`config.mk`:
```
export PLATFORM = ihp-sg13g2
export DESIGN_NAME = imem_stream_loader_flat
export DESIGN_NICKNAME = d
export VERILOG_FILES = /design/src/rtl/imem_stream_loader_pkg.sv /design/src/rtl/imem_stream_loader_if.sv /design/src/rtl/imem_stream_loader_byte_word_packer.sv /design/src/rtl/imem_stream_loader.sv /design/src/flat_wrapper.sv
export SDC_FILE = /design/constraint.sdc
export NUM_CORES = 1
export LEC_CHECK = 0
export BUFFER_PORTS_ARGS = -buffer_cell sg13g2_buf_2
export CAP_MARGIN = 10
export CORE_UTILIZATION = 60
export CTS_BUF_LIST = sg13g2_buf_16
export DETAILED_ROUTE_END_ITERATION = 7
export GPL_ROUTABILITY_DRIVEN = 0
export PLACE_DENSITY = 0.83
export SETUP_SLACK_MARGIN = 0.3
export SLEW_MARGIN = 10
export SYNTH_ARGS = -nofsm -noshare
export SYNTH_HDL_FRONTEND = slang
export SYNTH_SLANG_ARGS = --single-unit
```
`constraint.sdc`:
```
create_clock -name clock -period 2.8 [get_ports clock]
set_input_delay 0.28 -clock clock [delete_from_list [all_inputs] [get_ports clock]]
set_output_delay 0.28 -clock clock [all_outputs]
set_load 0.005 [all_outputs]
```
`src/rtl/imem_stream_loader_pkg.sv`:
```
// Shared constants and state encoding for the instruction-memory stream loader.
package imem_stream_loader_pkg;

  localparam int unsigned BytesPerWord = 4;
  localparam int unsigned CountWidth   = 16;

  typedef enum logic [2:0] {
    StCntLo,
    StCntHi,
    StWord,
    StSum,
    StDone,
    StErr
  } state_e;

endpackage

```
`src/rtl/imem_stream_loader_if.sv`:
```
// Byte-stream input and instruction-memory write port of the loader.
interface imem_stream_loader_if #(
  parameter int unsigned ADDR_WIDTH = 6
);
  logic                  in_valid;
  logic [7:0]            in_data;
  logic                  in_ready;
  logic                  imem_we;
  logic [ADDR_WIDTH-1:0] imem_addr;
  logic [31:0]           imem_wdata;

  modport master (
    output in_valid, in_data,
    input  in_ready, imem_we, imem_addr, imem_wdata
  );

  modport slave (
    input  in_valid, in_data,
    output in_ready, imem_we, imem_addr, imem_wdata
  );
endinterface

```
`src/rtl/imem_stream_loader_byte_word_packer.sv`:
```
// Assembles little-endian bytes into words; pulses word_done the cycle after the last byte.
module byte_word_packer
  import imem_stream_loader_pkg::*;
#(
  parameter int unsigned WORD_WIDTH = 32
) (
  input  logic                  clock,
  input  logic                  reset,
  input  logic                  clear,
  input  logic                  push,
  input  logic [7:0]            data,
  output logic                  last,
  output logic [WORD_WIDTH-1:0] word,
  output logic                  word_done
);

  localparam int unsigned IdxWidth = $clog2(BytesPerWord);
  localparam logic [IdxWidth-1:0] LastIdx = IdxWidth'(BytesPerWord - 1);

  logic [IdxWidth-1:0]   idx_q;
  logic [WORD_WIDTH-9:0] lanes_q;
  logic [WORD_WIDTH-1:0] word_q;
  logic                  done_q;

  assign last      = (idx_q == LastIdx);
  assign word      = word_q;
  assign word_done = done_q;

  always_ff @(posedge clock) begin
    if (reset || clear) begin
      idx_q   <= '0;
      lanes_q <= '0;
      word_q  <= '0;
      done_q  <= 1'b0;
    end else begin
      done_q <= 1'b0;
      if (push) begin
        if (last) begin
          word_q <= {data, lanes_q};
          idx_q  <= '0;
          done_q <= 1'b1;
        end else begin
          // Earlier bytes shift down so byte 0 ends up in the low lane.
          lanes_q <= {data, lanes_q[WORD_WIDTH-9:8]};
          idx_q   <= idx_q + IdxWidth'(1);
        end
      end
    end
  end

endmodule

```
`src/rtl/imem_stream_loader.sv`:
```
// Loads a counted, XOR-checksummed byte stream into instruction memory; holds the core in reset.
module imem_stream_loader
  import imem_stream_loader_pkg::*;
#(
  parameter int unsigned ADDR_WIDTH = 6,
  parameter int unsigned WORD_WIDTH = 32
) (
  input  logic                 clock,
  input  logic                 reset,
  imem_stream_loader_if.slave  bus,
  input  logic                 reload,
  output logic                 cpu_reset,
  output logic                 done,
  output logic                 error
);

  localparam int unsigned Depth = 2 ** ADDR_WIDTH;
  localparam logic [CountWidth-1:0] DepthCount = CountWidth'(Depth);
  localparam logic [ADDR_WIDTH:0]   One        = (ADDR_WIDTH + 1)'(1);

  state_e                state_q, state_d;
  logic [7:0]            cnt_lo_q, cnt_lo_d;
  logic [7:0]            xsum_q, xsum_d;
  logic [ADDR_WIDTH:0]   total_q, total_d;
  logic [ADDR_WIDTH:0]   wcnt_q, wcnt_d;
  logic [CountWidth-1:0] count;
  logic                  fire;
  logic                  restart;
  logic                  pk_last;
  logic                  word_done;
  logic [WORD_WIDTH-1:0] word;

  assign fire    = bus.in_valid & bus.in_ready;
  assign restart = reload & ((state_q == StDone) | (state_q == StErr));
  assign count   = {bus.in_data, cnt_lo_q};

  byte_word_packer #(
    .WORD_WIDTH(WORD_WIDTH)
  ) u_packer (
    .clock    (clock),
    .reset    (reset),
    .clear    (restart),
    .push     (fire & (state_q == StWord)),
    .data     (bus.in_data),
    .last     (pk_last),
    .word     (word),
    .word_done(word_done)
  );

  always_comb begin
    state_d  = state_q;
    cnt_lo_d = cnt_lo_q;
    xsum_d   = xsum_q;
    total_d  = total_q;
    wcnt_d   = wcnt_q;
    if (word_done) begin
      wcnt_d = wcnt_q + One;
    end
    unique case (state_q)
      StCntLo: begin
        if (fire) begin
          cnt_lo_d = bus.in_data;
          xsum_d   = xsum_q ^ bus.in_data;
          state_d  = StCntHi;
        end
      end
      StCntHi: begin
        if (fire) begin
          xsum_d = xsum_q ^ bus.in_data;
          if (count == '0) begin
            state_d = StSum;
          end else if (count > DepthCount) begin
            state_d = StErr;
          end else begin
            total_d = count[ADDR_WIDTH:0];
            state_d = StWord;
          end
        end
      end
      StWord: begin
        if (fire) begin
          xsum_d = xsum_q ^ bus.in_data;
          // The previous word's counter increment has always landed by this byte.
          if (pk_last && (wcnt_q == total_q - One)) begin
            state_d = StSum;
          end
        end
      end
      StSum: begin
        if (fire) begin
          state_d = (bus.in_data == xsum_q) ? StDone : StErr;
        end
      end
      StDone, StErr: begin
        if (reload) begin
          state_d  = StCntLo;
          cnt_lo_d = '0;
          xsum_d   = '0;
          total_d  = '0;
          wcnt_d   = '0;
        end
      end
      default: state_d = StCntLo;
    endcase
  end

  always_ff @(posedge clock) begin
    if (reset) begin
      state_q  <= StCntLo;
      cnt_lo_q <= '0;
      xsum_q   <= '0;
      total_q  <= '0;
      wcnt_q   <= '0;
    end else begin
      state_q  <= state_d;
      cnt_lo_q <= cnt_lo_d;
      xsum_q   <= xsum_d;
      total_q  <= total_d;
      wcnt_q   <= wcnt_d;
    end
  end

  assign bus.in_ready   = (state_q == StCntLo) | (state_q == StCntHi) |
                          (state_q == StWord)  | (state_q == StSum);
  assign bus.imem_we    = word_done;
  assign bus.imem_addr  = wcnt_q[ADDR_WIDTH-1:0];
  assign bus.imem_wdata = word;
  assign done           = (state_q == StDone);
  assign error          = (state_q == StErr);
  assign cpu_reset      = (state_q != StDone);

endmodule

```
`src/flat_wrapper.sv`:
```
// flat-port wrapper written by rule: the top's interface ports become plain ports
module imem_stream_loader_flat import imem_stream_loader_pkg::*;
#(
  parameter int unsigned ADDR_WIDTH = 6,
  parameter int unsigned WORD_WIDTH = 32
)
  (clock, reset, reload, cpu_reset, done, error, bus_in_valid, bus_in_data, bus_in_ready, bus_imem_we, bus_imem_addr, bus_imem_wdata);
  imem_stream_loader_if #(.ADDR_WIDTH(ADDR_WIDTH)) bus_i ();
  input  logic clock;
  input  logic reset;
  input  logic reload;
  output logic cpu_reset;
  output logic done;
  output logic error;
  input wire logic [$bits(bus_i.in_valid)-1:0] bus_in_valid;
  input wire logic [$bits(bus_i.in_data)-1:0] bus_in_data;
  output wire logic [$bits(bus_i.in_ready)-1:0] bus_in_ready;
  output wire logic [$bits(bus_i.imem_we)-1:0] bus_imem_we;
  output wire logic [$bits(bus_i.imem_addr)-1:0] bus_imem_addr;
  output wire logic [$bits(bus_i.imem_wdata)-1:0] bus_imem_wdata;
  assign bus_i.in_valid = bus_in_valid;
  assign bus_i.in_data = bus_in_data;
  assign bus_in_ready = bus_i.in_ready;
  assign bus_imem_we = bus_i.imem_we;
  assign bus_imem_addr = bus_i.imem_addr;
  assign bus_imem_wdata = bus_i.imem_wdata;
  imem_stream_loader #(.ADDR_WIDTH(ADDR_WIDTH), .WORD_WIDTH(WORD_WIDTH)) u_core (.clock(clock), .reset(reset), .bus(bus_i), .reload(reload), .cpu_reset(cpu_reset), .done(done), .error(error));
endmodule
```
`ihp-sg13g2_excerpts/config.mk`:
```
# From ihp-sg13g2/config.mk (excerpt)
# A value set with ?= is a default, which the design's own settings replace.
export DONT_USE_CELLS += \
sg13g2_lgcp_1 \
sg13g2_sighold \
sg13g2_slgcp_1 \
sg13g2_dfrbp_2
export IO_PLACER_V ?= Metal2
export IO_PLACER_H ?= Metal3
export MIN_ROUTING_LAYER    ?= Metal2
export MAX_ROUTING_LAYER    ?= Metal5
```
`ihp-sg13g2_excerpts/tech.lef`:
```
# From ihp-sg13g2/lef/sg13g2_tech.lef (excerpt)
LAYER Metal2
  TYPE ROUTING ;
  DIRECTION VERTICAL ;
  PITCH 0.48 ;
  WIDTH 0.20 ;
END Metal2
LAYER Metal3
  TYPE ROUTING ;
  DIRECTION HORIZONTAL ;
  PITCH 0.42 ;
  WIDTH 0.20 ;
END Metal3
LAYER Metal4
  TYPE ROUTING ;
  DIRECTION VERTICAL ;
  PITCH 0.48 ;
  WIDTH 0.20 ;
END Metal4
LAYER Metal5
  TYPE ROUTING ;
  DIRECTION HORIZONTAL ;
  PITCH 0.42 ;
  WIDTH 0.20 ;
END Metal5
# From ihp-sg13g2/lef/sg13g2_stdcell.lef (excerpt)
SITE CoreSite
  CLASS CORE ;
  SIZE 0.48 BY 3.78 ;
END CoreSite
```
`ihp-sg13g2_excerpts/setRC.tcl`:
```
# From ihp-sg13g2/setRC.tcl (excerpt)
# kohm/um and pF/um, for estimates until the routed wires are extracted.
set_layer_rc -layer Metal2 -resistance 2.53519E-03 -capacitance 1.69121E-04
set_layer_rc -layer Metal3 -resistance 1.54329E-03 -capacitance 1.82832E-04
set_layer_rc -layer Metal4 -resistance 6.31424E-04 -capacitance 1.66454E-04
set_layer_rc -layer Metal5 -resistance 6.84051E-04 -capacitance 8.57431E-05
set_wire_rc -signal -resistance 2.07259E-03 -capacitance 1.73072E-04
set_wire_rc -clock -resistance 2.48603E-03 -capacitance 1.44812E-04
```
`ihp-sg13g2_excerpts/cells.lib`:
```
/* Excerpt of the cell library that the flow read, with its values unchanged. Cells: for some kinds
   of gate, the type with the most total area after synthesis of run 1. It also covers part of the
   worst setup path after synthesis of run 1. Delay tables are given for some arcs of that path, cut
   to the rows and columns near its slews and loads. Of an arc's conditions, only those that set its
   delay on the path are kept. Everything else is left out. */
/* ihp-sg13g2/lib/sg13g2_stdcell_typ_1p20V_25C.lib */
library (sg13g2_stdcell_typ_1p20V_25C) {
  delay_model : table_lookup;
  capacitive_load_unit (1,pf);
  leakage_power_unit : "1pW";
  time_unit : "1ns";
  voltage_unit : "1V";
  input_threshold_pct_fall : 50;
  input_threshold_pct_rise : 50;
  nom_temperature : 25;
  nom_voltage : 1.2;
  output_threshold_pct_fall : 50;
  output_threshold_pct_rise : 50;
  slew_lower_threshold_pct_fall : 20;
  slew_lower_threshold_pct_rise : 20;
  slew_upper_threshold_pct_fall : 80;
  slew_upper_threshold_pct_rise : 80;
  operating_conditions (sg13g2_stdcell_typ_1p20V_25C) {
    process : 1;
    temperature : 25;
    voltage : 1.2;
  }
  lu_table_template (TIMING_DELAY_7x7ds1) {
    variable_1 : input_net_transition;
    variable_2 : total_output_net_capacitance;
  }
  cell (sg13g2_a22oi_1) {
    area : 10.8486;
    cell_leakage_power : 138.865;
    pin (Y) {
      direction : "output";
      function : "!((A1*A2)+(B1*B2))";
      timing () {
        related_pin : "B1";
        timing_sense : negative_unate;
        timing_type : combinational;
        when : "(A1 * !A2)";
        cell_fall (TIMING_DELAY_7x7ds1) {
          index_1 ("0.0186, 0.0966");
          index_2 ("0.001, 0.0234");
          values ( \
            "0.0392895, 0.132523", \
            "0.0650739, 0.169775" \
          );
        }
      }
    }
    pin (A1) {
      direction : "input";
      capacitance : 0.00310361;
      rise_capacitance : 0.00308057;
      fall_capacitance : 0.00312665;
    }
    pin (A2) {
      direction : "input";
      capacitance : 0.00309569;
      rise_capacitance : 0.00314706;
      fall_capacitance : 0.00304433;
    }
    pin (B1) {
      direction : "input";
      capacitance : 0.00303787;
      rise_capacitance : 0.00317505;
      fall_capacitance : 0.0029007;
    }
    pin (B2) {
      direction : "input";
      capacitance : 0.00301539;
      rise_capacitance : 0.00307879;
      fall_capacitance : 0.002952;
    }
  }
  cell (sg13g2_buf_1) {
    area : 7.2576;
    pin (X) {
      direction : "output";
      function : "A";
      timing () {
        related_pin : "A";
        timing_sense : positive_unate;
        timing_type : combinational;
        cell_fall (TIMING_DELAY_7x7ds1) {
          index_1 ("0.0186, 0.0966");
          index_2 ("0.001, 0.0234, 0.039");
          values ( \
            "0.0526983, 0.107891, 0.142774", \
            "0.0854813, 0.142136, 0.177085" \
          );
        }
      }
    }
    pin (A) {
      direction : "input";
      capacitance : 0.00226339;
      rise_capacitance : 0.00229273;
      fall_capacitance : 0.00223405;
    }
  }
  cell (sg13g2_buf_4) {
    area : 14.5152;
    pin (X) {
      direction : "output";
      function : "A";
      timing () {
        related_pin : "A";
        timing_sense : positive_unate;
        timing_type : combinational;
        cell_fall (TIMING_DELAY_7x7ds1) {
          index_1 ("0.0186, 0.0966");
          index_2 ("0.001, 0.0936, 0.156");
          values ( \
            "0.0624446, 0.126646, 0.162059", \
            "0.0998451, 0.165055, 0.200625" \
          );
        }
      }
    }
    pin (A) {
      direction : "input";
      capacitance : 0.00370215;
      rise_capacitance : 0.0038592;
      fall_capacitance : 0.00354511;
    }
  }
  cell (sg13g2_buf_8) {
    area : 23.5872;
    pin (X) {
      direction : "output";
      function : "A";
      timing () {
        related_pin : "A";
        timing_sense : positive_unate;
        timing_type : combinational;
        cell_rise (TIMING_DELAY_7x7ds1) {
          index_1 ("0.174, 0.3294, 0.6408");
          index_2 ("0.001, 0.1872, 0.312");
          values ( \
            "0.118276, 0.194256, 0.23788", \
            "0.153844, 0.234287, 0.277558", \
            "0.202884, 0.292883, 0.335451" \
          );
        }
      }
    }
    pin (A) {
      direction : "input";
      capacitance : 0.00856578;
      rise_capacitance : 0.00870885;
      fall_capacitance : 0.00842272;
    }
  }
  cell (sg13g2_dfrbpq_1) {
    area : 48.9888;
    cell_leakage_power : 510.516;
    pin (Q) {
      direction : "output";
      function : "IQ";
    }
    pin (CLK) {
      direction : "input";
      capacitance : 0.00276968;
      rise_capacitance : 0.00296935;
      fall_capacitance : 0.00253673;
    }
    pin (D) {
      direction : "input";
      capacitance : 0.00141962;
      rise_capacitance : 0.00140953;
      fall_capacitance : 0.00142972;
    }
    pin (RESET_B) {
      direction : "input";
      capacitance : 0.00508666;
      rise_capacitance : 0.00509659;
      fall_capacitance : 0.00507838;
    }
    ff (IQ,IQN) {
      clear : "RESET_B'";
      clocked_on : "CLK";
      next_state : "D";
    }
  }
  cell (sg13g2_inv_1) {
    area : 5.4432;
    pin (Y) {
      direction : "output";
      function : "!(A)";
      timing () {
        related_pin : "A";
        timing_sense : negative_unate;
        timing_type : combinational;
        cell_rise (TIMING_DELAY_7x7ds1) {
          index_1 ("0.0186, 0.0966, 0.174");
          index_2 ("0.001, 0.0234");
          values ( \
            "0.0205647, 0.0848969", \
            "0.0398334, 0.127379", \
            "0.0494593, 0.16103" \
          );
        }
      }
    }
    pin (A) {
      direction : "input";
      capacitance : 0.00286745;
      rise_capacitance : 0.0029192;
      fall_capacitance : 0.00281571;
    }
  }
  cell (sg13g2_nand2_1) {
    area : 7.2576;
    cell_leakage_power : 81.2456;
    pin (Y) {
      direction : "output";
      function : "!(A*B)";
    }
    pin (A) {
      direction : "input";
      capacitance : 0.00288593;
      rise_capacitance : 0.00292764;
      fall_capacitance : 0.00284422;
    }
    pin (B) {
      direction : "input";
      capacitance : 0.00297812;
      rise_capacitance : 0.00309603;
      fall_capacitance : 0.0028602;
    }
  }
  cell (sg13g2_nand2b_1) {
    area : 9.072;
    pin (Y) {
      direction : "output";
      function : "!(!A_N*B)";
      timing () {
        related_pin : "A_N";
        timing_sense : positive_unate;
        timing_type : combinational;
        cell_fall (TIMING_DELAY_7x7ds1) {
          index_1 ("0.0186, 0.0966");
          index_2 ("0.001, 0.0234");
          values ( \
            "0.0626503, 0.158686", \
            "0.0948581, 0.191487" \
          );
        }
      }
    }
    pin (A_N) {
      direction : "input";
      capacitance : 0.00224218;
      rise_capacitance : 0.0022721;
      fall_capacitance : 0.00221226;
    }
    pin (B) {
      direction : "input";
      capacitance : 0.00302537;
      rise_capacitance : 0.00314371;
      fall_capacitance : 0.00290704;
    }
  }
  cell (sg13g2_nor2b_1) {
    area : 9.072;
    cell_leakage_power : 130.258;
    pin (Y) {
      direction : "output";
      function : "!(A+!B_N)";
    }
    pin (A) {
      direction : "input";
      capacitance : 0.00292348;
      rise_capacitance : 0.00299738;
      fall_capacitance : 0.00284958;
    }
    pin (B_N) {
      direction : "input";
      capacitance : 0.00226593;
      rise_capacitance : 0.00229613;
      fall_capacitance : 0.00223574;
    }
  }
  cell (sg13g2_nor3_2) {
    area : 16.3296;
    pin (Y) {
      direction : "output";
      function : "!(A+B+C)";
      timing () {
        related_pin : "A";
        timing_sense : negative_unate;
        timing_type : combinational;
        cell_rise (TIMING_DELAY_7x7ds1) {
          index_1 ("0.0186, 0.0966");
          index_2 ("0.001, 0.0468");
          values ( \
            "0.0698204, 0.274513", \
            "0.0948904, 0.301871" \
          );
        }
      }
    }
    pin (A) {
      direction : "input";
      capacitance : 0.00575969;
      rise_capacitance : 0.00569391;
      fall_capacitance : 0.00582547;
    }
    pin (B) {
      direction : "input";
      capacitance : 0.0057518;
      rise_capacitance : 0.00575015;
      fall_capacitance : 0.00575344;
    }
    pin (C) {
      direction : "input";
      capacitance : 0.00557185;
      rise_capacitance : 0.00574315;
      fall_capacitance : 0.00540054;
    }
  }
}
```
# ---- Yosys cells after proc, flatten, opt, wreduce, memory -nomap -nowiden
# Cells that the tools add are included.
dict set report totals {
  register_bits 92
  input_bits 12
  out_inout_bits 43
  elab_cells 82
}
dict set report classes {
  add_sub_neg 3
  magnitude_cmp 1
  eq_ne 18
  mux 25
  bitwise_logic 10
  n_reduce_logical 16
}
# cell count
set ops {}
lappend ops {{two-way mux 7 bit} 7}
lappend ops {{one-hot mux 8 bit (2 select lines)} 2}
lappend ops {{two-way mux 3 bit} 8}
lappend ops {{two-way mux 8 bit} 3}
lappend ops {{greater-than comparator 16 x 7 -> 1 bit, second input constant} 1}
lappend ops {{zero test 16 bit} 1}
lappend ops {{one-hot mux 3 bit (5 select lines)} 1}
lappend ops {{one-hot mux 7 bit (2 select lines)} 1}
lappend ops {{inequality test 2 x 1 -> 1 bit, second input constant} 6}
lappend ops {{== test 8 bit} 1}
lappend ops {{bitwise XOR 8 bit} 1}
lappend ops {{adder 7 x 1 -> 7 bit, second input constant} 1}
lappend ops {{== test 7 bit} 1}
lappend ops {{subtractor 7 x 1 -> 7 bit, second input constant} 1}
lappend ops {{== test 3 x 2 -> 1 bit, second input constant} 2}
lappend ops {{== test 3 bit, second input constant} 2}
lappend ops {{inequality test 2 bit, second input constant} 3}
lappend ops {{AND reduction 3 bit} 2}
lappend ops {{AND reduction 6 bit} 1}
lappend ops {{nonzero test 2 bit} 3}
lappend ops {{AND reduction 5 bit} 1}
lappend ops {{bitwise OR 1 bit} 4}
lappend ops {{AND reduction 2 bit} 2}
lappend ops {{OR reduction 2 bit} 2}
lappend ops {{other kinds (12)} 16}

# ---- Depth between registers and ports, before layout
# Gate-level depths: netlist of run 1.
dict set report depth {
  depth_word 8
  depth_mapped 8
  ltp_nobuf 5
}

# ---- Cells and area by module
# A second synthesis of run 1 with hierarchy kept.
dict set report unflattened {
  cells_unflattened 483
  hier_area_um2 8380.4
}
# module n_inst cells_each area_each_um2 seq_area_each_um2
set modules_own_cells {}
lappend modules_own_cells {byte_word_packer 1 240 4650.3 2890.3}
lappend modules_own_cells {imem_stream_loader 1 243 3730.1 1616.6}

# ---- Worst setup path after synthesis of run 1
# No wires, ideal clock.
dict set report synth_path {
  path_kind {input to register}
  startpoint {input port reset}
  endpoint {register u_core.u_packer.word_q[10], in the netlist u_core.u_packer.word[10]}
  setup_time_ps 116
  arrival_ps 1047
  path_slack_ps 1638
  stages 7
  path_buffers 3
  path_cell_list {buf_1 -> nand2b_1 -> buf_4 -> nor3_2 -> buf_8 -> a22oi_1 -> inv_1}
}
dict set report synth_via {
  elab_chain_len 1
}
# item line_no
set synth_rtl {}
lappend synth_rtl {{from (decl)} flat_wrapper.sv:10} ;# input logic reset;
lappend synth_rtl {{logical OR 1 bit} imem_stream_loader_byte_word_packer.sv:30} ;# if (reset || clear) begin
lappend synth_rtl {{to (signal assigned)} imem_stream_loader_byte_word_packer.sv:39} ;# word_q <= {data, lanes_q};
lappend synth_rtl {{to (decl)} imem_stream_loader_byte_word_packer.sv:22} ;# logic [WORD_WIDTH-1:0] word_q;
# No other way between the ends.
# A chain may end at the register's enable or synchronous reset.

# ---- Worst setup path in the final report of run 1
dict set report layout_path {
  startpoint {register u_core.state_q[1]}
  endpoint {register u_core.total_q[0]}
}
dict set report layout_via {
  elab_chain_len 7
  word_cells_on_any_way 18
  cone_classes {eq/ne (9); mux (1); bitwise (4); reduce/logical (4)}
}
# item line_no
set layout_rtl {}
lappend layout_rtl {{from (decl)} imem_stream_loader.sv:21} ;# state_e state_q, state_d;
lappend layout_rtl {{from (signal assigned)} imem_stream_loader.sv:109} ;# state_q <= StCntLo;
lappend layout_rtl {{from (signal assigned)} imem_stream_loader.sv:115} ;# state_q <= state_d;
lappend layout_rtl {{== test 3 x 1 -> 1 bit / zero test 3 bit (equally long branches)} {imem_stream_loader.sv:59, imem_stream_loader.sv:123}}
lappend layout_rtl {{bitwise OR 1 bit (2 in a row)} imem_stream_loader.sv:123} ;# assign bus.in_ready = (state_q == StCntLo) | (state_q == StCntHi) |
lappend layout_rtl {{bitwise OR 1 bit} imem_stream_loader.sv:124} ;# (state_q == StWord) | (state_q == StSum);
lappend layout_rtl {{AND 1 bit} imem_stream_loader.sv:33} ;# assign fire = bus.in_valid & bus.in_ready;
lappend layout_rtl {{inequality test 2 x 1 -> 1 bit (no line)} -}
lappend layout_rtl {{AND reduction 5 bit (no line)} -}
lappend layout_rtl {{to (signal assigned)} imem_stream_loader.sv:118} ;# total_q <= total_d;
lappend layout_rtl {{to (decl)} imem_stream_loader.sv:24} ;# logic [ADDR_WIDTH:0] total_q, total_d;
# Several ways; a longest one is shown, not always the timed one.

# ---- The excerpt's cells in the synthesized netlist of run 1
# cell_type count total_area_um2
set synth_cell_usage {}
lappend synth_cell_usage {dfrbpq_1 92 4507.0}
lappend synth_cell_usage {nand2_1 66 479.0}
lappend synth_cell_usage {a22oi_1 42 455.6}
lappend synth_cell_usage {nor2b_1 28 254.0}
lappend synth_cell_usage {inv_1 39 212.3}
lappend synth_cell_usage {buf_8 5 117.9}
lappend synth_cell_usage {buf_1 15 108.9}
lappend synth_cell_usage {buf_4 4 58.1}
lappend synth_cell_usage {nand2b_1 4 36.3}
lappend synth_cell_usage {nor3_2 1 16.3}
lappend synth_cell_usage {{types not in the excerpt (23)} 170 1843.4}
lappend synth_cell_usage {{all cells} 466 8088.8}

# ---- Cell delays on the worst setup path before layout of run 1
# No wires, ideal clock.
dict set report synth_launch {
  path_kind {input to register}
  input_arrival_ns 0.2800
}
# cell_type pins edges input_transition_ns output_load_pF arc_delay_ns
set synth_path_arcs {}
lappend synth_path_arcs {buf_1 {A to X} {fall to fall} 0.0000 0.0276 0.1091}
lappend synth_path_arcs {nand2b_1 {A_N to Y} {fall to fall} 0.0922 0.0036 0.1040}
lappend synth_path_arcs {buf_4 {A to X} {fall to fall} 0.0381 0.0264 0.0895}
lappend synth_path_arcs {nor3_2 {A to Y} {fall to rise} 0.0355 0.0356 0.2305}
lappend synth_path_arcs {buf_8 {A to X} {rise to rise} 0.2578 0.0318 0.1504}
lappend synth_path_arcs {a22oi_1 {B1 to Y} {rise to fall} 0.0399 0.0028 0.0542}
lappend synth_path_arcs {inv_1 {A to Y} {fall to rise} 0.0475 0.0014 0.0290}
dict set report synth_path_end {
  arrival_ns 1.0466
  required_time_ns 2.6842
  path_slack_ns 1.6376
}

==> results of run 1 <==
## worst max path at each step
stage / startpoint / to / slack (ns) / cells after the start
final: u_core.state_q[1] / u_core.total_q[0] / 1.24 / 7
after global routing: u_core.state_q[1] / u_core.total_q[2] / 1.08 / 7
after CTS: u_core.state_q[1] / u_core.total_q[0] / 1.25 / 7
after detailed placement: reset / u_core.u_packer.word[1] / 1.15 / 7
after global placement: reset / u_core.u_packer.word[2] / 1.27 / 7
after floorplan: reset / u_core.u_packer.word[10] / 1.64 / 7
## power groups by stage
stage               sequential (mW)  clock, mW  combinational (mW)
floorplan                      1.83          0               0.118
global placement               1.84          0               0.133
detailed placement             1.84          0               0.136
CTS                            1.82       1.28               0.138
global route                   1.82       1.33               0.157
finish                         1.82       1.27               0.142
## metal layers
metal	share of wire (%)	GRT usage [%]	vias up
Metal2	56	23.9	1575
Metal5	0	0	-
Metal1	-	-	1866
Metal4	3.2	0	0
Metal3	40	12.4	88
## metrics by stage
stage          cells  setup WS, ns  hold slack, ns  instance area, µm²  utilization, %
2_1_floorplan    557          1.64           0.274                8750               -
3_3_place_gp     607          1.27           0.286                9010            68.7
3_5_place_dp     607          1.15           0.293                9010            68.7
4_1_cts          628          1.25           0.248                9810            74.8
5_1_grt          628          1.08           0.263                9810            74.8
6_report         628          1.24           0.257                9810            74.8
## cell families (layout without fill, tap and decap cells)
kind of cell / after synthesis / count (layout) / synth area share (%)
muxes: 7 / 7 / 1.57
and+or+nand+nor: 183 / 183 / 19.4
xor gates and xnor gates: 16 / 16 / 2.87
DFF: 92 / 92 / 55.7
other: 1 / 92 / 0.0897
AOI/OAI and AO/OA: 96 / 96 / 12.4
buffers and inverters: 71 / 142 / 7.94
## registers in the layout, indices dropped and copies added (netlist names)
register and count:
u_core.cnt_lo_q 8, u_core.state_q 3, u_core.total_q 7, u_core.u_packer.idx_q 2, u_core.u_packer.lanes_q 24, u_core.u_packer.word 32, u_core.u_packer.word_done 1, u_core.wcnt_q 7
u_core.xsum_q 8
## cells in the final DEF, fill, tap and decap left out
cell             Yosys  final
sg13g2_nor2_2        2      2
sg13g2_a221oi_1      2      2
sg13g2_a21oi_1      38     38
sg13g2_nor3_2        1      1
sg13g2_nor2b_1      28     28
sg13g2_nor4_2        2      2
sg13g2_buf_1        15     28
sg13g2_xor2_1        7      7
sg13g2_nor4_1        9      9
sg13g2_inv_1        39     43
sg13g2_buf_2         6     54
sg13g2_nand3_1      14     14
sg13g2_dfrbpq_1     92     92
sg13g2_xnor2_1       9      9
sg13g2_tiehi         1     92
sg13g2_o21ai_1       2      2
sg13g2_nand3b_1      2      2
sg13g2_a21oi_2       2      2
sg13g2_buf_16        2     17
sg13g2_a21o_1       10     10
sg13g2_and2_1        9      9
sg13g2_and3_1        1      1
sg13g2_nand4_1       2      2
sg13g2_nand2b_1      4      4
sg13g2_a22oi_1      42     42
sg13g2_nor3_1        6      6
sg13g2_or2_1         4      4
sg13g2_nor2_1       30     30
sg13g2_mux2_1        7      7
sg13g2_or4_1         3      3
sg13g2_nand2_1      66     66
## worst max-delay path: stages, from the launching register on
cell and delay, ns:
sg13g2_dfrbpq_1 0.18, sg13g2_buf_1 0.14, sg13g2_buf_1 0.18, sg13g2_or2_1 0.13, sg13g2_a21oi_1 0.15, sg13g2_nor2_1 0.09, sg13g2_nand3b_1 0.35, sg13g2_mux2_1 0.22
## area by class of cell
type | instances | share of cell area [%]
clock inverters | 4 | 0.222
inverters | 39 | 2.16
repair buffers | 82 | 7.07
flip-flops and latches | 92 | 46.0
tie cells | 92 | 6.81
multi-input cells | 302 | 29.9
clock buffers | 17 | 7.86
==> impl_summary.md, run 1 <==
Floorplanning
In this run the vertical extent of the chip is 151 µm. The tap cell count is 0. The count of boundary I/O pins is 55.

After floorplanning, the core was sized to cover between 10,000 and 15,000 µm². The number of placement rows is 30. The die covers ~23,000 µm². For this configuration, the core starts out at a cell density of approximately three fifths.

Measured along the x axis, the die boundary spans between 150 and 200 µm.

Pwr
The final total power is 3.24 mW. Sequential cells burn between 50% and 60% of the power. Dividing total power by cell area gives a power density of ~330 nW/µm². The net switching component of the power is roughly 490 µW. VDD sags by at most around 3.8 mV.

Of the total power, the share spent switching nets is approximately 15%. The part of the total power dissipated in the clock network is ~39%. The internal cell power is about 2.7 mW. Combinational logic is responsible for 4.4% of the overall power. The leakage power is 271 nW.

Yosys
The average instance area after synthesis is around 17 µm². Counting distinct cell types in the post-synthesis netlist gives 33. Summing every instance area after synthesis gives slightly above 8000 µm². In the post-synthesis netlist, the cell with the most instances is sg13g2_dfrbpq_1. The share of Yosys cell area claimed by the top area cell type is ~56%. The share of the yosys chip area belonging to registers is between 50 and 60%.

The cell type contributing the most total cell area after synthesis is sg13g2_dfrbpq_1. After synthesis, the most frequently instantiated cells are sg13g2_dfrbpq_1 (92), sg13g2_nand2_1 (66), sg13g2_a22oi_1 (42), sg13g2_inv_1 (39), sg13g2_a21oi_1 (38). The total of flip-flops plus latches after synthesis is 92. For this run, the number of Yosys warnings is 1. The number of instances in the synthesized netlist is between 400 and 500. In the post-synthesis netlist, the biggest area contributors are sg13g2_dfrbpq_1 (56%), sg13g2_nand2_1 (5.9%), sg13g2_a22oi_1 (5.6%). In the synthesized netlist the dominant register cell turns out to be sg13g2_dfrbpq_1.

Drt
In the detailed route, the total length drawn on Metal3 is around 5700 µm. The aggregate routed wire length is 14,100 µm. The Metal4 wire length is between 400 and 500 µm. The count of nets left with antenna violations once routing finished came out at 0.

The detailed router finished its first iteration with between 200 and 300 violations. The first detailed-routing pass took 4 iterations. The final routed wire length divided by cell count is between 20 and 25 µm.

In the final routing, the length of wire on Metal2 measures 7950 µm. The routed layout has between 3,000 and 4,000 vias. In the routed design, unresolved DRC markers number 0. After detailed routing, the number of vias per cell comes to ~5.6.

Final layout
Compared with the post-synthesis result, the final layout area differs by 21.2%. The number of diodes is 0. The post-route netlist has around 12% of its cells at a drive strength greater than 1.

The layout has 563 filler cells. The net count reported at finish is 638. Summing all multi-input logic gate instances after layout gives between 2000 and 3000 µm².

Registers take roughly 4500 µm².

Global route
The pin count of the biggest net entering global routing is 17. The first global-routing pass estimated around 23,000 µm of wire. The initial antenna violation count is 0. The number of global-route vias before repair is between 3,000 and 4,000.

The total routing usage reported by global routing is 8.75%. The total congestion overflow after global routing is 0.

Flow run
The tool flagged a number of max-cap violations equal to 0.

Outcome
The flow ran to the end, but the final reports show violations. The final reports fail on fanout limit.

STA
The normalized max-slew margin is 84.1%. Setup violations remaining at the end of the flow were counted as 0. The max-fanout violation count came to 1. The maximum operating frequency is between 0.6 and 0.7 GHz. The final number of hold-violating endpoints was 0.

The clock period minus worst slack is between 1.5 and 2 ns. The max-slew violation count is 0. Setup repair after global routing left no endpoint under its margin. The part of the cycle the worst path needs is a little under three fifths.

The actual slew at the worst max-slew pin is around 0.40 ns. The worst-case clock skew is 0.00772 ns. The summed negative setup slack over all endpoints is 0 ns.

Worst setup path
The worst setup path is launched from a flip-flop. The type of destination of the critical path is a flip-flop. The critical-path maximum fanout is 8. The required time reported for the critical path endpoint is between 2 and 3 ns. The endpoint of the lowest-slack register-to-register path is u_core.total_q[0]. The type of the worst setup path is reg -> reg. For the worst setup path, the data arrival time is approximately 1.7 ns. For flop-to-flop paths, the worst setup slack is roughly 1.2 ns. The worst register-to-register path has a depth of 7. The origin of the critical flop-to-flop path is u_core.state_q[1].

Min path
The class of the tightest hold or removal check is in -> reg. The sink of the worst hold path is u_core.state_q[0]. The source of the worst hold timing path is reset. The depth of the worst hold-timing path is 2.

Clock network
In this run the post-CTS setup repair buffer count came out at 0. Counting every sink on the clock net gives a little over 90. The H-tree depth reported by CTS is 4. The number of buffers added to fix hold violations after cts is 0.

The clock edge transition at the registers on the reported setup and hold paths is roughly 0.020 ns. The clock tree from TritonCTS is done. The number of buffers between clock root and the deepest sink is 2. The clock root buffer is sg13g2_buf_16.

Once the clock tree was built, the resizer swapped 0 gates to a different size. Clock tree synthesis inserted a total of 17 buffers. The later-pin clock latency in the skew report is roughly 0.21 ns.

Placement
Summed over all nets, the half-perimeter wirelength after detailed placement is between 10,000 and 15,000 µm. The number of input and output port buffers inserted is 54.
(Power assumes the default switching activity.)
==> run 2, diff against run 1 <==
ABC_AREA = 1   (was not set)
CORE_UTILIZATION = 52   (was 60)
PLACE_DENSITY = 0.77   (was 0.83)
clock period = 1.35 ns   (was 2.8 ns; I/O delays follow)
==> run 2 against run 1 <==
Compared with the run above: the run still ends with fanout limit unresolved; power grew 130%; sequential power grew 110%; sequential share of layout area shrank 5.7 points; utilization grew 0.70 points; sequential cell count is the same; worst setup slack lost 1.1 ns; wire length grew 15%; via count grew 12%; combinational power grew to 5.3 times the previous value.
==> impl_summary.md, run 2 <==
Final layout
The finished layout holds ~730 standard cells, fillers aside. Once layout is done, the placed cells without fillers occupy ~11,000 µm². The layout overhead on the synthesized area is 40.7%. The library cells used most frequently in the layout, excluding fill and tap cells, are sg13g2_tiehi (92), sg13g2_inv_1 (90), sg13g2_dfrbpq_1 (79). The most frequent standard cell in the layout excluding fill and tap cells is sg13g2_tiehi. The flip-flop count of the largest register after layout is 32.

The fraction of layout instances using a drive strength above 1 is a little under a third. At the end of the flow, the number of nets in the layout was 727. The number of antenna diodes in the final layout is 0.

Global route
The total routing usage reported by global routing is between 8 and 9%. The number of global-route vias before repair is ~3,800. The global-route wire length before repair is approximately 24,000 µm. The initial antenna violation count is 0. The total congestion overflow after global routing is 0. Entering global routing, the biggest net connects 17 pins.

Clock network
The number of buffers between clock root and the deepest sink is 2. The CTS buffer count is 17. The tree is rooted in a sg13g2_buf_16. The number of buffers added to fix hold violations after cts is 0. At the later pin of the worst-skew pair, clock insertion delay measures between 0.2 and 0.25 ns. The clock edge transition at the registers on the reported setup and hold paths is roughly 0.03 ns. The CTS sink count is between 90 and 100. The H-tree generated during clock tree synthesis spans 4 levels. TritonCTS built the clock tree.

Worst setup path
The origin of the critical flop-to-flop path is u_core.cnt_lo_q[1]. The critical-path maximum fanout is 3. The sum of buffers and inverters on the critical path is 4.

The setup path with the least slack is of type reg -> reg. The largest individual stage delay along the critical path comes from the cell sg13g2_dfrbpq_2. The number of cells on the worst reg-to-reg path is 11. The type of destination of the critical path is a flip-flop. The critical path endpoint is u_core.state_q[0].

Walking the worst path, the cells encountered are nor2_2, nand3_1, buf_1, buf_1, buf_1, o21ai_1, a21oi_2, buf_1, nand2_1, nand3_1, a21oi_1. The critical path runs through a total of 11 cells. The critical path starts at u_core.cnt_lo_q[1]. The endpoint of the lowest-slack register-to-register path is u_core.state_q[0]. For the worst setup path, the data arrival time is between 1 and 1.5 ns. By instance count, the cell type seen most on the critical path is sg13g2_buf_1. The kind of cell with the highest combined delay along the critical path is buffers and inverters. The startpoint kind of the worst setup timing path is a flip-flop. The required time reported for the critical path endpoint is approximately 1.4 ns.

The worst reg-to-reg setup slack is ~0.09 ns. The stage delay of the slowest cell on the critical path is about 0.20 ns.

Yosys
The distinct cell type count of the synthesized netlist is 25. Among all flip-flop cells after synthesis, the most frequent one is sg13g2_dfrbpq_1. Among all cell types in the netlist, the one instantiated most often is sg13g2_dfrbpq_1. The number of instances in the synthesized netlist is approximately 490. By area the synthesized netlist is led by sg13g2_dfrbpq_1 (56%), sg13g2_o21ai_1 (6.9%), sg13g2_inv_1 (5.3%). The synthesized design contains 92 register bits. The mapped cell area is 8010 µm². Of all cell types, the one taking the most synthesized area is sg13g2_dfrbpq_1. By count the netlist is led by sg13g2_dfrbpq_1 (92), sg13g2_inv_1 (78), sg13g2_o21ai_1 (61), sg13g2_a21oi_1 (46), sg13g2_nor2_1 (34).

The average instance area after synthesis is roughly 16 µm². After synthesis, flip-flops and latches occupy between 50% and 60% of the total area. The yosys synthesis warning count is 1. The share of Yosys cell area claimed by the top area cell type is a little under three fifths.

Outcome
The flow ran to the end, but the final reports show violations. The checks that failed: fanout limit.

Pwr
The internal cell power is roughly 6 mW. The leakage power is around 330 nW. The part of the total power dissipated in the clock network is 36.8%. Summed over all nets, the switching power comes to 1.35 mW. The relative contribution of sequential cells to total power is a little over half. The share of total power dissipated in combinational logic is 10.3%. The power per standard cell area is around 650 nW/µm². In this run switching power makes up between 10% and 20% of total power.

VDD sags by at most a little over 20 mV.

Drt
The number of remaining DRC errors is 0. Dividing the detail-routed wire length by the instance count gives 22.3 µm. After the first detailed-routing iteration, the DRC count stood at approximately 280.

The aggregate routed wire length is ~16,000 µm. The first-pass iteration count of the detailed router is 4. The count of nets left with antenna violations once routing finished came out at 0. The routed layout has a little under 4,000 vias. After detailed routing, the number of vias per cell comes to about 5.4.

STA
The max-fanout violation count was 1. The worst-case clock skew is about 0.0056 ns. For the pin with the worst max-slew slack, the measured transition is about 0.24 ns.

The max-slew violation count is 0. The final critical-path setup slack is 0.0887 ns. The clock period minus worst slack is between 1 and 1.5 ns.

Adding up every negative setup slack in the final design gives 0 ns. Setup repair after global routing could not meet its margin everywhere. In the finished design, the share of the clock period the worst path needs comes to between 90% and 100%. The final number of hold-violating endpoints is 0. The final-layout worst hold slack is ~0.14 ns.

The maximum operating frequency is 0.793 GHz. In this run the tightest slew margin relative to its limit is about 90%. Setup violations remaining at the end of the flow were counted as 0.

Floorplanning
For this floorplan the total number of well-tap instances is 0. The die footprint is 25,300 µm². Measured along the x axis, the die boundary spans 159 µm. In this run the count of I/O pins placed on the die edge is 55. In this run the core area contains 32 standard-cell rows. The floorplan step defined a core boundary enclosing about 15,000 µm². From bottom edge to top edge, the die measures around 160 µm. The starting utilization of the core area is 53.6%.

Placement
Summed over all nets, the half-perimeter wirelength after detailed placement is approximately 10,000 µm. The pre-CTS setup slack is around 0.043 ns. The number of input and output port buffers inserted is 54.

The cell area after placement is ~9000 µm². The instance count after placement with tap cells included is 648.

Min path
In this run the worst hold path is classified as in -> reg.

Flow run
The total of max-cap violations is 0.
[run 2: changes by cell type in the layout (fill, tap and decap cells not counted), moves of 14 or more]
| cell | delta |
|---|---|
| sg13g2_nor2_2 | +19 |
| sg13g2_buf_8 | +14 |
| sg13g2_nand2_1 | -47 |
| sg13g2_nand2_2 | +46 |
| sg13g2_inv_1 | +47 |
| sg13g2_buf_1 | +16 |
| sg13g2_o21ai_1 | +59 |
| sg13g2_a22oi_1 | -33 |
| sg13g2_nor2b_1 | -23 |
[run 2: tightest hold or removal path: stages]
cell and delay (ns):
sg13g2_buf_2 0.10, sg13g2_nand2_2 0.04, sg13g2_o21ai_1 0.04
[run 2: repair_timing]
item,CTS,global route
endpoints found under the hold margin,0,0
setup buffers,20,28
gates resized for setup,63,55
pin swaps,15,30
endpoints found under the setup margin,72,92
[run 2: how the worst min path moves through the flow]
stage	end	cells after the start	slack [ns]	startpoint
after floorplan	u_core.u_packer.word[24]	2	0.23	bus_in_data[0]
after global placement	u_core.u_packer.word[4]	2	0.28	u_core.u_packer.lanes_q[4]
after detailed placement	u_core.u_packer.word[4]	2	0.28	u_core.u_packer.lanes_q[4]
after CTS	u_core.u_packer.word[26]	3	0.13	bus_in_data[2]
after global routing	u_core.u_packer.word[26]	3	0.13	bus_in_data[2]
final	u_core.u_packer.word[26]	3	0.14	bus_in_data[2]
[run 2: cell families after synthesis]
| family | Yosys count | synth area share, % |
|---|---|---|
| simple gates | 159 | 18.4 |
| compound gates | 119 | 13.9 |
| buf+inv | 107 | 8.77 |
| flops | 92 | 56.3 |
| xor+xnor | 14 | 2.54 |
| other cells | 1 | 0.0907 |
[run 2: layer usage]
layer / up-vias / track usage (%) / wire (µm)
Metal2: 1769 / 21.5 / 8770
Metal4: 6 / 0.142 / 1030
Metal3: 164 / 12.2 / 6420
Metal5: - / 0 / 23
Metal1: 2024 / - / -
[run 2: through the flow]
| step | power [mW] | utilization (%) |
|---|---|---|
| CTS | 7.22 | 71.6 |
| detailed placement | 4.45 | 62.0 |
| global placement | 4.43 | 62.0 |
| finish | 7.35 | 75.5 |
| global route | 7.58 | 75.5 |
| floorplan | 4.31 | - |
[run 2: final cells by class]
| cell class | count | area, µm² |
|---|---|---|
| Multi-Input combinational cell | 292 | 2960 |
| Clock buffer | 17 | 771 |
| Sequential cell | 92 | 4530 |
| Clock inverter | 15 | 81.6 |
| Inverter | 83 | 477 |
| Timing Repair Buffer | 137 | 1780 |
| Fill cell | 584 | 3660 |
| Tie cell | 92 | 668 |
[run 2: power groups by stage]
stage / clock [mW] / sequential [mW] / combinational [mW]
3_3_place_gp: 0 / 3.91 / 0.525
3_5_place_dp: 0 / 3.91 / 0.544
2_1_floorplan: 0 / 3.90 / 0.412
5_1_grt: 2.85 / 3.89 / 0.836
6_report: 2.70 / 3.89 / 0.758
4_1_cts: 2.74 / 3.88 / 0.594
==> run 3, diff against run 2 <==
ABC_AREA = not set   (was 1)
BUFFER_PORTS_ARGS = -buffer_cell sg13g2_buf_4   (was -buffer_cell sg13g2_buf_2)
HOLD_SLACK_MARGIN = 0.12   (was not set)
PLACE_DENSITY = 0.76   (was 0.77)
==> run 3 against run 2 <==
Compared with the run above: the run still ends with fanout limit unresolved; first-iteration DRC count shrank 9.5%; largest power group unchanged; critical path depth shrank 3; sequential power shrank 3%; wire length grew 4.5%; power shrank 5.8%; clock power is essentially flat; utilization shrank 0.18 points; maximum frequency grew 4.2%.
==> impl_summary.md, run 3 (synthesis results as in run 1) <==
Floorplanning
The initial utilization of the core area, before any placement, comes to a little over half. 55 I/O pins were placed. The core region is roughly 15,000 µm². The flow inserted 0 tap cells. The die footprint is between 20,000 and 30,000 µm². After floorplanning, the core was divided into 32 placement rows. The die is ~160 µm wide. The die is approximately 160 µm tall.

Placement
Detailed placement finished with a half-perimeter wire length of 10,500 µm. The placed instances occupy a cell area of between 9000 and 10,000 µm². The instance count after placement with tap cells included is 614.

Port buffering added 54 buffers.

Pwr
Internal power comes to a little under 6 mW. Of the total power, registers draw a little over half. The net switching component of the power is around 1.1 mW. The worst-case IR drop observed on VDD is around 13 mV.

The part of the total power dissipated in the clock network is 39.4%. The leakage power is roughly 340 nW. Power spread over the standard cell area amounts to just over 600 nW/µm².

The combinational cell fraction of total power is roughly 6.0%. Net switching is between 10% and 20% of the power.

Global route
The initial antenna violation count is 0. The global-route wire length before repair is around 25,000 µm. Entering global routing, the biggest net connects 17 pins. The total congestion overflow after global routing is 0. Global routing consumed, over all layers together, roughly 8.3% of the routing resources. The number of global-route vias before repair is around 3,800.

Drt
After detailed routing, the average wire length per cell comes to 24.6 µm. The Metal3 wire length is approximately 6500 µm. The violation count after the first detailed-route iteration is between 200 and 300. The highest metal layer with signal wires is Metal4. For this run, the detailed router's first-pass iteration total came to 4.

The post-detailed-route via-to-cell ratio is about 5.7. The overall via count from detail_route is about 3,900. The aggregate routed wire length is about 17,000 µm. For this run, design rule violations remaining after detail routing come to 0. In the final routing, the length of wire on Metal2 measures 9720 µm. The count of nets left with antenna violations after detail routing is 0.

The Metal4 wire length is 759 µm.

Final layout
The layout overhead on the synthesized area is 39.9%. Leaving out fill and tap cells, the most frequent cell in the layout is sg13g2_tiehi. The flip-flop count of the largest register after layout is 32. Of the cells placed in the final design, the portion with a size suffix greater than 1 is 26.5%. The number of antenna diodes in the final layout is 0. After routing the design area is ~11,000 µm². The net count of the finished layout is 690. The top cell types in the final layout, fill and taps aside, are sg13g2_tiehi (92), sg13g2_dfrbpq_1 (81), sg13g2_buf_4 (58).

The count of cells in the finished layout, fillers not included, comes to 691.

Worst setup path
At the worst endpoint, the arrival time is 1.30 ns. STA puts the critical path data required time at about 1.4 ns. The type of destination of the critical path is a flip-flop. The worst reg-to-reg setup slack is ~0.14 ns. Of all nets on the critical path, the largest fanout is 8. The startpoint kind of the worst setup timing path is a flip-flop. The worst setup path is of the reg -> reg kind.

STA
The final number of hold-violating endpoints came to 0. Summed over all failing endpoints, the final setup total negative slack is 0 ns. The max-slew violation count is 0. For the final database, setup skew stands at ~0.0097 ns. The maximum operating frequency is around 0.83 GHz. The actual slew at the worst max-slew pin is between 0.2 and 0.3 ns. Setup repair after global routing could not meet its margin everywhere. After layout, the minimum clock period comes to around 1.2 ns. The count of endpoints failing setup in the final report is 0. The part of the cycle the worst path needs is roughly nine tenths.

The max-fanout violation count came to 1. Measured against its own limit, the worst slew margin works out to about nine tenths.

Clock network
The clock tree synthesis step divided the H-tree into 4 levels. The number of buffers between clock root and the deepest sink is 2. TritonCTS built the clock tree.

After clock tree synthesis, the clock-pin slew on the worst setup and hold paths is about 0.030 ns. The CTS buffer count is 17. The later-pin clock latency in the skew report is between 0.2 and 0.25 ns. The tree is rooted in a sg13g2_buf_16.

The CTS sink count is 92.

Flow run
The total of max-cap violations is 0.

Outcome
The checks that failed: fanout limit. The flow ran to the end, but the final reports show violations.

Min path
The class of the tightest hold or removal check is in -> reg.
## run 3: path summary, 6_finish.rpt
path	startpoint	endpoint	cells past startpoint
setup / recovery	u_core.state_q[2]	u_core.u_packer.word[18]	8
hold / removal	bus_in_data[0]	u_core.u_packer.lanes_q[16]	3
setup reg to reg	u_core.state_q[2]	u_core.u_packer.word[18]	8
hold reg to reg	u_core.u_packer.lanes_q[1]	u_core.u_packer.word[1]	2
## run 3: power groups by stage
stage	clock [mW]	combinational, mW	sequential, mW
global placement	0	0.289	3.81
finish	2.73	0.413	3.78
floorplan	0	0.244	3.80
CTS	2.74	0.353	3.78
global route	2.86	0.451	3.79
detailed placement	0	0.298	3.81
## run 3: routing by layer
layer	vias to the layer above	GRT usage, %
Metal5	-	0
Metal2	1804	22.6
Metal3	148	11.5
Metal1	1991	-
Metal4	0	0.497
## run 3: cell type report
cell class / count / area, µm²
clock inverters: 15 / 81.6
multi-input cells: 302 / 3210
inverters: 39 / 218
flip-flops and latches: 92 / 4530
clock buffers: 17 / 771
tie cells: 92 / 668
fillers: 573 / 3720
repair buffers: 134 / 1850
## run 3: stage by stage
stage	util (%)	power [mW]	setup slack [ns]	hold slack, ns
2_1_floorplan	-	4.05	0.258	0.241
3_3_place_gp	62.5	4.10	0.154	0.287
3_5_place_dp	62.5	4.11	0.0869	0.293
4_1_cts	71.4	6.87	0.168	0.121
5_1_grt	75.3	7.09	0.0486	0.113
6_report	75.3	6.92	0.140	0.124
## run 3: critical path, cell delays in order, from the launching register on
cell	delay, ns
sg13g2_dfrbpq_2	0.20
sg13g2_nor2_2	0.10
sg13g2_nand3_1	0.14
sg13g2_buf_2	0.12
sg13g2_nor3_2	0.16
sg13g2_buf_2	0.16
sg13g2_buf_8	0.10
sg13g2_a22oi_1	0.06
sg13g2_inv_1	0.05
## run 3: repair_timing
action,in CTS,in global routing
endpoints found under the hold margin,7,2
gates resized for setup,42,79
setup endpoints to repair,80,84
pin swaps,16,33
cloned,0,0
setup buffers,22,12
hold buffers,9,2
